File: src/rtl/hs_read_responder.sv
// Slave end of a valid/ready request link: serves reads/writes from a local
// register file and returns one in-order response per request via a 2-entry buffer.
module hs_read_responder #(
  parameter int WIDTH = 8,
  parameter int DEPTH = 16
) (
  input  logic             clk,
  input  logic             rst,
  input  logic             req_valid,
  output logic             req_ready,
  input  logic             req_wr,
  input  logic [7:0]       req_addr,
  input  logic [WIDTH-1:0] req_wdata,
  output logic             rsp_valid,
  input  logic             rsp_ready,
  output logic [WIDTH-1:0] rsp_data,
  output logic             rsp_err,
  output logic [15:0]      txn_cnt
);

  localparam int AW = (DEPTH > 1) ? $clog2(DEPTH) : 1;

  // Handshake: a transfer happens on a rising edge where valid && ready. Both
  // readies are pure functions of registered buffer occupancy, so there is no
  // combinational path from rsp_ready to req_ready or from request to response.

  logic [WIDTH-1:0] mem      [DEPTH];
  logic [WIDTH-1:0] buf_data [2];
  logic [1:0]       buf_err;
  logic             rd_ptr;
  logic             wr_ptr;
  logic [1:0]       count;

  logic             push;
  logic             pop;
  logic             in_range;
  logic [AW-1:0]    idx;
  logic [WIDTH-1:0] push_data;
  logic             push_err;

  assign in_range  = {1'b0, req_addr} < 9'(DEPTH);
  assign idx       = req_addr[AW-1:0];
  assign req_ready = (count != 2'd2);
  assign rsp_valid = (count != 2'd0);
  assign rsp_data  = buf_data[rd_ptr];
  assign rsp_err   = buf_err[rd_ptr];
  assign push      = req_valid && req_ready;
  assign pop       = rsp_valid && rsp_ready;

  // Reads return the pre-write contents; a write echoes its own data.
  always_comb begin
    push_data = '0;
    push_err  = 1'b0;
    if (!in_range) begin
      push_err = 1'b1;
    end else if (req_wr) begin
      push_data = req_wdata;
    end else begin
      push_data = mem[idx];
    end
  end

  always_ff @(posedge clk) begin
    if (!rst) begin
      for (int i = 0; i < DEPTH; i++) begin
        mem[i] <= '0;
      end
      buf_data[0] <= '0;
      buf_data[1] <= '0;
      buf_err     <= '0;
      rd_ptr      <= 1'b0;
      wr_ptr      <= 1'b0;
      count       <= 2'd0;
      txn_cnt     <= 16'd0;
    end else begin
      if (push) begin
        buf_data[wr_ptr] <= push_data;
        buf_err[wr_ptr]  <= push_err;
        wr_ptr           <= ~wr_ptr;
        if (req_wr && in_range) begin
          mem[idx] <= req_wdata;
        end
      end
      if (pop) begin
        rd_ptr  <= ~rd_ptr;
        txn_cnt <= txn_cnt + 16'd1;
      end
      case ({push, pop})
        2'b10:   count <= count + 2'd1;
        2'b01:   count <= count - 2'd1;
        default: count <= count;
      endcase
    end
  end

endmodule

File: config.mk
export PLATFORM = asap7
export DESIGN_NAME = hs_read_responder
export DESIGN_NICKNAME = d
export VERILOG_FILES = /design/src/rtl/hs_read_responder.sv
export SDC_FILE = /design/constraint.sdc
export NUM_CORES = 1
export LEC_CHECK = 0
export BUFFER_PORTS_ARGS = -buffer_cell BUFx2_ASAP7_75t_R
export CAP_MARGIN = 20
export CORE_MARGIN = 1
export CORE_UTILIZATION = 45
export CORNER = TC
export CTS_BUF_LIST = BUFx8_ASAP7_75t_R
export CTS_CLUSTER_DIAMETER = 30
export CTS_CLUSTER_SIZE = 20
export DETAILED_ROUTE_END_ITERATION = 7
export HOLD_SLACK_MARGIN = 10.0
export SLEW_MARGIN = 10
export SYNTH_ARGS = -nofsm -noshare
export SYNTH_HDL_FRONTEND = slang
export SYNTH_SLANG_ARGS = --single-unit
File: constraint.sdc
# times in ps, capacitances in fF
create_clock -name clk -period 340 [get_ports clk]
set_input_delay 68 -clock clk [delete_from_list [all_inputs] [get_ports clk]]
set_output_delay 68 -clock clk [all_outputs]
set_load 1 [all_outputs]
==> results of run 1 <==
[worst reg2reg max path: cells and delay by family, from the launching register on]
kind / cells / stage delay (ps)
buffers and inverters: 2 / 66
AO/OA/AOI/OAI: 2 / 61
flip-flops: 1 / 65
AND/OR/NAND/NOR: 2 / 106
[cell usage in the layout (no fill, tap or decap), types with 2 or more instances in the layout]
| cell | netlist | final |
|---|---|---|
| DFFHQNx1 | 167 | 167 |
| AND4x1 | 5 | 5 |
| OAI21x1 | 13 | 13 |
| AO222x2 | 8 | 8 |
| BUFx6f | 2 | 7 |
| INVx6 | 0 | 2 |
| OA211x2 | 43 | 43 |
| AND2x2 | 11 | 11 |
| BUFx3 | 7 | 16 |
| NOR2x1 | 59 | 59 |
| OA21x2 | 27 | 27 |
| BUFx2 | 61 | 45 |
| BUFx8 | 0 | 18 |
| OAI22x1 | 2 | 2 |
| OR4x1 | 20 | 20 |
| NAND2x1 | 65 | 65 |
| OR5x1 | 16 | 16 |
| OR3x1 | 9 | 9 |
| AND3x1 | 153 | 153 |
| OR2x2 | 7 | 7 |
| CKINVDCx5p33 | 0 | 2 |
| INVx1 | 165 | 165 |
| XNOR2x2 | 4 | 4 |
| AO21x1 | 172 | 172 |
| INVx3 | 0 | 5 |
| INVx5 | 0 | 3 |
[flip-flops by register name (all words and copies together) (netlist names), named ones only]
name      flops
buf_err       2
count         2
rd_ptr        1
mem         128
buf_data     16
wr_ptr        1
txn_cnt      16
[worst paths after layout]
kind	to	slack [ps]	cells after the start
max	rsp_data[5]	23	3
max reg2reg	mem[0][1]$_SDFFCE_PN0P_	29	6
min reg2reg	buf_err[1]$_SDFFE_PN0P_	52	1
min	count[1]$_SDFFE_PN0P_	34	3
[stage by stage]
stage / power (mW) / std cells / instance area [um^2] / util [%]
floorplan: 0.687 / 1024 / 120 / -
global placement: 0.705 / 1142 / 124 / 47.0
detailed placement: 0.705 / 1142 / 124 / 47.0
CTS: 1.13 / 1174 / 129 / 49.0
global route: 1.16 / 1174 / 129 / 49.0
finish: 1.13 / 1174 / 129 / 49.0
[power by group through the flow]
stage	sequential [mW]	clock (mW)	combinational [mW]
after detailed placement	0.611	0	0.0942
after global placement	0.611	0	0.0942
after CTS	0.588	0.452	0.0943
after floorplan	0.609	0	0.0784
after global routing	0.587	0.469	0.0992
final	0.588	0.449	0.0942
[cells by family (layout without fill, tap and decap cells)]
| family | count (synthesis) | count (layout) | synth area share (%) |
|---|---|---|---|
| flip-flops | 167 | 167 | 40.6 |
| buffers and inverters | 237 | 267 | 10.6 |
| XOR/XNOR | 4 | 4 | 0.534 |
| AND/OR/NAND/NOR | 349 | 349 | 26.3 |
| AO/OA/AOI/OAI | 267 | 267 | 22.0 |
[metal layers]
metal / GRT usage [%] / share of wire, %
M3: 17.4 / 46
M4: 1.76 / 7.0
M2: 25.5 / 46
M7: 0 / 0
M6: 0 / 0
M5: 1.65 / 1.3
[final cells by class]
type / instances / area [um^2]
fill: 1412 / 134
multi-input combinational: 620 / 58.6
sequential: 167 / 48.7
inverter: 166 / 7.30
timing repair buffer: 69 / 5.80
tap: 120 / 3.50
clock buffer: 18 / 3.15
clock inverter: 14 / 2.04
==> flow_metrics.tcl, run 1 <==
set metrics [dict create \
    status "complete, no violations" \
    htreeDepth 4 \
    cts.sinks 167 \
    min_period_ps 317 \
    vias_per_cell 7.48 \
    slowest_stage "DFFHQNx1" \
    async_flop_share_pct 0 \
    ant_nets 0 \
    clkPwrFrac_pct 39.7 \
    first_iter_violations 226 \
    grt_first_pass_wirelength_um 4110 \
    synth_top_cell_by_area "DFFHQNx1" \
    syn_area_per_cell_um2 0.117 \
    design.core.area_um2 263 \
    crit_chain "NAND2x1 > OA21x2 > BUFx2" \
    finalSetupViolations 0 \
    hold_buffers 0 \
    start_kind "flop" \
    seqPwrFrac_pct 52.0 \
    grt.overflow.total 0 \
    tns_ps 0 \
    ys_seq_area_share_pct 40.6 \
    synth_top_area_share_pct 40.6 \
    start_util_pct 45.6 \
    cp_data_arrival_time_ps 249 \
    rsz0062_at_grt "false" \
    power_leakage_nw 123 \
    wl_m3_um 1230 \
    p_comb_share_pct 8.3 \
    critPathMaxFanout 16 \
    die_h_um 18.3 \
    final_max_slew_viol_count 0 \
    fp.dieW_um 18.3 \
    dp_hpwl_um 1780 \
    p_sw_mw 0.310 \
    ir_drop_mv 3.07 \
    firstDrtPassIters 4 \
    numCtsBuffers 17 \
    track_usage_pct 9.46 \
    post-route-period-util_pct 93.3 \
    intPower_mw 0.821 \
    clk_path_buf_depth 2 \
    die_area_um2 336 \
    grt_max_degree 82 \
    dr_wl_m4_um 187 \
    rr_startpoint "count[1]$_SDFFE_PN0P_" \
    drt_wl_total_um 2660 \
    hold_viol_final 0 \
    clk_pin_slew_ps 20 \
    tightest_slew_ps 200 \
    p_sw_share_pct 27.4 \
    synthTopCellsByCount "AO21x1, DFFHQNx1, INVx1, AND3x1, NAND2x1" \
    gp_congestion 0.554 \
    clock_latency_ps 71 \
    wl_per_cell_um 2.27 \
    ys_top_cells_by_area "DFFHQNx1, AO21x1, AND3x1, INVx1, NAND2x1" \
    remaining_drc_errors 0 \
    setup.worst_path.class "reg2out" \
    drive_gt1_share_pct 19.5 \
    end_kind "primary output" \
    fin_ws_ps 22.8 \
    cp.required_ps 272 \
    syn_area_um2 120 \
    yosysWarnings 1 \
    finalClockSkew_ps 11.9 \
    cpPeakStageDelay_ps 103 \
    min-delay-start "rsp_ready" \
    postCtsResizedCells 0 \
    power_density_nw_per_um2 8760 \
    synth_most_common_cell "AO21x1" \
    num-nets-final 1062 \
    synth.net_count 1045 \
    synth-main-ff-cell "DFFHQNx1" \
    fmax_ghz 3.15 \
    area_delta_synth_final_pct 7.52 \
    max_slew_margin_pct 37.4 \
    ioPinCount 48 \
    max_cap_viol_count 0 \
    path_delay_family "flip-flops" \
    timing.hold.ws_ps 34.0 \
    rows 60 \
    place_ws_ps 23.9 \
    postCtsSetupBuffers 0 \
    ys_ff_latch 167 \
    num_vias 8776 \
    port_buffers 47 \
    m2_length_um 1210 \
    diodes 0 \
    crit_buf_inv 1 \
    cts_tree "done" \
    cts-root-buf "BUFx8" \
    grt_pass1_vias 7554 \
    netlist_instances 1024 \
    hold_path_class "in2reg" \
    ys_types 29 \
]
Note: power is estimated with default switching activity, not from simulation.
==> run 2: changes to the inputs <==
- ABC_AREA: not set -> 1
- CAP_MARGIN: 20 -> 0
==> run 2 against run 1 <==
- via count shrank 6.6%
- critical endpoint is now mem[7][0]$_SDFFCE_PN0P_
- global-route usage barely moved
- sequential share of layout area is 1.4 points lower
- highest routed layer unchanged
==> flow_metrics.tcl, run 2 <==
set metrics [dict create \
    tns_ps 0 \
    start_kind "flop" \
    gp_congestion 0.575 \
    fmax_ghz 3.28 \
    num-nets-final 979 \
    status "complete, no violations" \
    largest_reg_flops 128 \
    final_cells 1093 \
    layout_common_cells "DFFHQNx1, OAI22x1, INVx1" \
    cts_tree "done" \
    clkPwrFrac_pct 39.1 \
    tightest_slew_ps 153 \
    first_iter_violations 167 \
    synth-main-ff-cell "DFFHQNx1" \
    ir_drop_mv 6.05 \
    syn_area_um2 124 \
    grt.overflow.total 0 \
    htreeDepth 4 \
    final_max_slew_viol_count 0 \
    numCtsBuffers 17 \
    ys_top_cells_by_area "DFFHQNx1, OAI22x1, NAND2x1, OAI21x1, AOI21x1" \
    drive_gt1_share_pct 21.5 \
    synth_top_cell_by_area "DFFHQNx1" \
    max_cap_viol_count 0 \
    vias_per_cell 7.50 \
    end_kind "flop" \
    postCtsResizedCells 0 \
    ys_types 30 \
    p_sw_mw 0.363 \
    synth_most_common_cell "DFFHQNx1" \
    grt_max_degree 37 \
    reg_top3 "mem (128), buf_data (16), txn_cnt (16)" \
    p_sw_share_pct 30.3 \
    power_leakage_nw 117 \
    p_comb_share_pct 11.0 \
    remaining_drc_errors 0 \
    synth_top_area_share_pct 39.4 \
    clk_path_buf_depth 2 \
    postCtsSetupBuffers 0 \
    post-route-period-util_pct 89.6 \
    design.core.area_um2 272 \
    syn_area_per_cell_um2 0.134 \
    cts.sinks 167 \
    rows 61 \
    area_delta_synth_final_pct 8.55 \
    ys_ff_latch 167 \
    critPathMaxFanout 8 \
    cp.required_ps 388 \
    netlist_instances 921 \
    intPower_mw 0.837 \
    port_buffers 47 \
    die_h_um 18.6 \
    clock_latency_ps 66 \
    min_period_ps 305 \
    ioPinCount 48 \
    start_util_pct 45.4 \
    largest_register "mem" \
    max_slew_margin_pct 52.3 \
    finalSetupViolations 0 \
    num_vias 8201 \
    ys_seq_area_share_pct 39.4 \
    finalClockSkew_ps 5.36 \
    diodes 0 \
    wl_per_cell_um 2.43 \
    yosysWarnings 1 \
    dp_hpwl_um 1930 \
    hold_path_class "in2reg" \
    rsz0062_at_grt "false" \
    fp.dieW_um 18.6 \
    grt_pass1_vias 7307 \
    setup.worst_path.class "reg2reg" \
    place_inst 1061 \
    async_flop_share_pct 0 \
    hold_viol_final 0 \
    clk_pin_slew_ps 21 \
    firstDrtPassIters 4 \
    ant_nets 0 \
    die_area_um2 345 \
    grt_first_pass_wirelength_um 4060 \
    track_usage_pct 9.49 \
    synth.net_count 942 \
    power_density_nw_per_um2 8950 \
    hold_buffers 0 \
    synthTopCellsByCount "DFFHQNx1, OAI22x1, INVx1, NAND2x1, OAI21x1" \
    final_common_cell "DFFHQNx1" \
    seqPwrFrac_pct 49.8 \
    drt_wl_total_um 2660 \
    cts-root-buf "BUFx8" \
    cp_data_arrival_time_ps 353 \
]
[run 2: cell type report]
type / count / area [um^2]
repair buffers: 75 / 6.18
inverters: 122 / 5.51
fillers: 1414 / 138
clock inverters: 14 / 2.86
multi-input cells: 575 / 64.2
clock buffers: 18 / 3.15
flip-flops and latches: 167 / 48.7
well taps: 122 / 3.56
[run 2: kinds of logic (layout without fill, tap and decap cells)]
logic type      Yosys count  after routing  synth area share, %
buf+inv                 179            229                 8.65
flops                   167            167                 39.4
xor+xnor                  1              1                0.130
compound gates          311            311                 31.8
simple gates            263            263                 20.0
[run 2: per-stage QoR]
stage	power (mW)	worst slack, ps	instance area [um^2]	utilization (%)	hold slack [ps]
floorplan	0.736	72.1	124	-	48.7
global placement	0.755	18.4	128	47.1	50.3
global route	1.23	26.9	134	49.3	35.2
finish	1.20	35.2	134	49.3	37.3
CTS	1.20	39.0	134	49.3	34.0
detailed placement	0.756	17.2	128	47.1	50.7
[run 2: worst max-delay path: stages, from the launching register on]
cell      delay, ps
DFFHQNx1         84
INVx1            19
OA21x2           41
AND4x1           62
NAND2x1          55
OAI22x1          22
[run 2: layer usage]
metal / vias up / wire length, um / global-route usage, %
M7: - / 0 / 0
M6: 0 / 0 / 0
M5: 0 / 56 / 2.26
M4: 60 / 154 / 2.11
M3: 322 / 1270 / 18.1
M2: 4639 / 1170 / 24.0
M1: 3180 / - / -
[run 2: worst paths after layout]
| check | from | endpoint | slack [ps] | depth (start not counted) |
|---|---|---|---|---|
| worst min-delay path | req_wdata[0] | mem[13][0]$_SDFFCE_PN0P_ | 37 | 3 |
| worst max register to register | count[0]$_SDFFE_PN0P_ | mem[7][0]$_SDFFCE_PN0P_ | 35 | 5 |
| worst min register to register | mem[4][6]$_SDFFCE_PN0P_ | mem[4][6]$_SDFFCE_PN0P_ | 51 | 1 |
| worst max-delay path | count[0]$_SDFFE_PN0P_ | mem[7][0]$_SDFFCE_PN0P_ | 35 | 5 |
[run 2: power groups by stage]
stage               combinational, mW  sequential [mW]  clock (mW)
global route                    0.139            0.599       0.489
floorplan                       0.116            0.620           0
detailed placement              0.133            0.623           0
CTS                             0.133            0.599       0.472
global placement                0.133            0.623           0
finish                          0.133            0.599       0.470
==> run 3: changes to the inputs <==
==> constraint.sdc (replaced) <==
# times in ps, capacitances in fF
create_clock -name clk -period 340 [get_ports clk]
set_input_delay 51 -clock clk [delete_from_list [all_inputs] [get_ports clk]]
set_output_delay 51 -clock clk [all_outputs]
set_load 1 [all_outputs]
==> run 3 against run 2 <==
- critical path depth fell by 2
- die area unchanged
- worst setup slack got worse by 0.99 ps
- worst hold slack got worse by 18 ps
- sequential share of layout area increased by 0.36 points
- clock power is 4.9% lower
- combinational power decreased by 5%
- first-iteration DRC count decreased by 10%
- design area fell by 0.98%
- via count fell by 2.5%
- global-route usage decreased by 0.19 points
- largest power group unchanged
==> flow_metrics.tcl, run 3 (synthesized netlist as in run 2, its figures left out) <==
set metrics [dict create \
    dp_hpwl_um 1880 \
    reg_top3 "mem (128), buf_data (16), txn_cnt (16)" \
    min_period_ps 306 \
    fill_cells 1438 \
    die_area_um2 345 \
    max_cap_viol_count 0 \
    start_kind "flop" \
    largest_register "mem" \
    fmax_ghz 3.27 \
    rows 61 \
    wl_per_cell_um 2.38 \
    grt.overflow.total 0 \
    grt_max_degree 39 \
    ff_latch_area_um2 48.7 \
    firstDrtPassIters 4 \
    post-route-period-util_pct 89.9 \
    clk_pin_slew_ps 21 \
    ioPinCount 48 \
    die_h_um 18.6 \
    power_leakage_nw 116 \
    final_max_slew_viol_count 0 \
    power_density_nw_per_um2 8850 \
    diodes 0 \
    critPathMaxFanout 16 \
    largest_reg_flops 128 \
    layout_common_cells "DFFHQNx1, OAI22x1, INVx1" \
    start_util_pct 45.4 \
    cp_data_arrival_time_ps 255 \
    max_slew_margin_pct 45.9 \
    cp.required_ps 289 \
    final_common_cell "DFFHQNx1" \
    remaining_drc_errors 0 \
    cts-root-buf "BUFx8" \
    clk_path_buf_depth 2 \
    multi_input_area_um2 64.2 \
    clock_latency_ps 66 \
    num_vias 7997 \
    gp_congestion 0.561 \
    finalSetupViolations 0 \
    design.core.area_um2 272 \
    ant_nets 0 \
    dr_wl_m4_um 163 \
    area_delta_synth_final_pct 7.49 \
    drt_wl_total_um 2590 \
    track_usage_pct 9.30 \
    wl_m3_um 1240 \
    hold_buffers 0 \
    first_iter_violations 150 \
    postCtsSetupBuffers 0 \
    port_buffers 47 \
    postCtsResizedCells 0 \
    vias_per_cell 7.36 \
    tns_ps 0 \
    hold_path_class "in2reg" \
    end_kind "primary output" \
    finalClockSkew_ps 5.71 \
    grt_pass1_vias 7256 \
    htreeDepth 4 \
    tightest_slew_ps 173 \
    drive_gt1_share_pct 21.0 \
    utilization_pct 48.8 \
    cts_tree "done" \
    numCtsBuffers 17 \
    rsz0062_at_grt "false" \
    timing.hold.ws_ps 19.2 \
    hold_viol_final 0 \
    cts.sinks 167 \
    status "complete, no violations" \
    num-nets-final 973 \
    ir_drop_mv 3.82 \
    m2_length_um 1140 \
    grt_first_pass_wirelength_um 3990 \
    fp.dieW_um 18.6 \
    setup.worst_path.class "reg2out" \
]
[run 3: area by class of cell]
type / count / area share, %
Clock buffer: 18 / 2.37
Tap cell: 122 / 2.68
Sequential cell: 167 / 36.7
Inverter: 122 / 4.15
Timing Repair Buffer: 69 / 4.13
Multi-Input combinational cell: 575 / 48.3
Clock inverter: 14 / 1.69
[run 3: critical path, cell delays in order, from the launching register on]
cell and delay [ps]:
DFFHQNx1 113, NOR2x1 25, AO21x1 26, BUFx2 21
[run 3: final timing paths]
path / from / to / slack (ps) / cells after the start
setup / recovery: flop / rsp_data[7] / 34 / 3
hold / removal: req_wdata[4] / mem[15][4]$_SDFFCE_PN0P_ / 19 / 3
setup reg to reg: count[0]$_SDFFE_PN0P_ / mem[10][5]$_SDFFCE_PN0P_ / 36 / 7
hold reg to reg: mem[6][6]$_SDFFCE_PN0P_ / mem[6][6]$_SDFFCE_PN0P_ / 50 / 1
[run 3: metal layers]
| layer | share of wire (%) | track usage [%] |
|---|---|---|
| M3 | 48 | 18.2 |
| M6 | 0 | 0 |
| M5 | 1.5 | 1.57 |
| M2 | 44 | 23.4 |
| M4 | 6.3 | 2.18 |
| M7 | 0 | 0 |
[run 3: metrics by stage]
stage	area (um^2)	power [mW]	instances	setup slack, ps
2_1_floorplan	124	0.736	921	72.1
3_3_place_gp	127	0.753	1055	7.07
3_5_place_dp	127	0.753	1055	6.01
4_1_cts	133	1.18	1087	28.8
5_1_grt	133	1.20	1087	18.3
6_report	133	1.18	1087	34.2
[run 3: where the power goes]
part           switching, mW  internal, mW
Sequential            0.0130         0.590
Combinational         0.0895        0.0360
Clock                  0.243         0.204
Total                  0.345         0.830
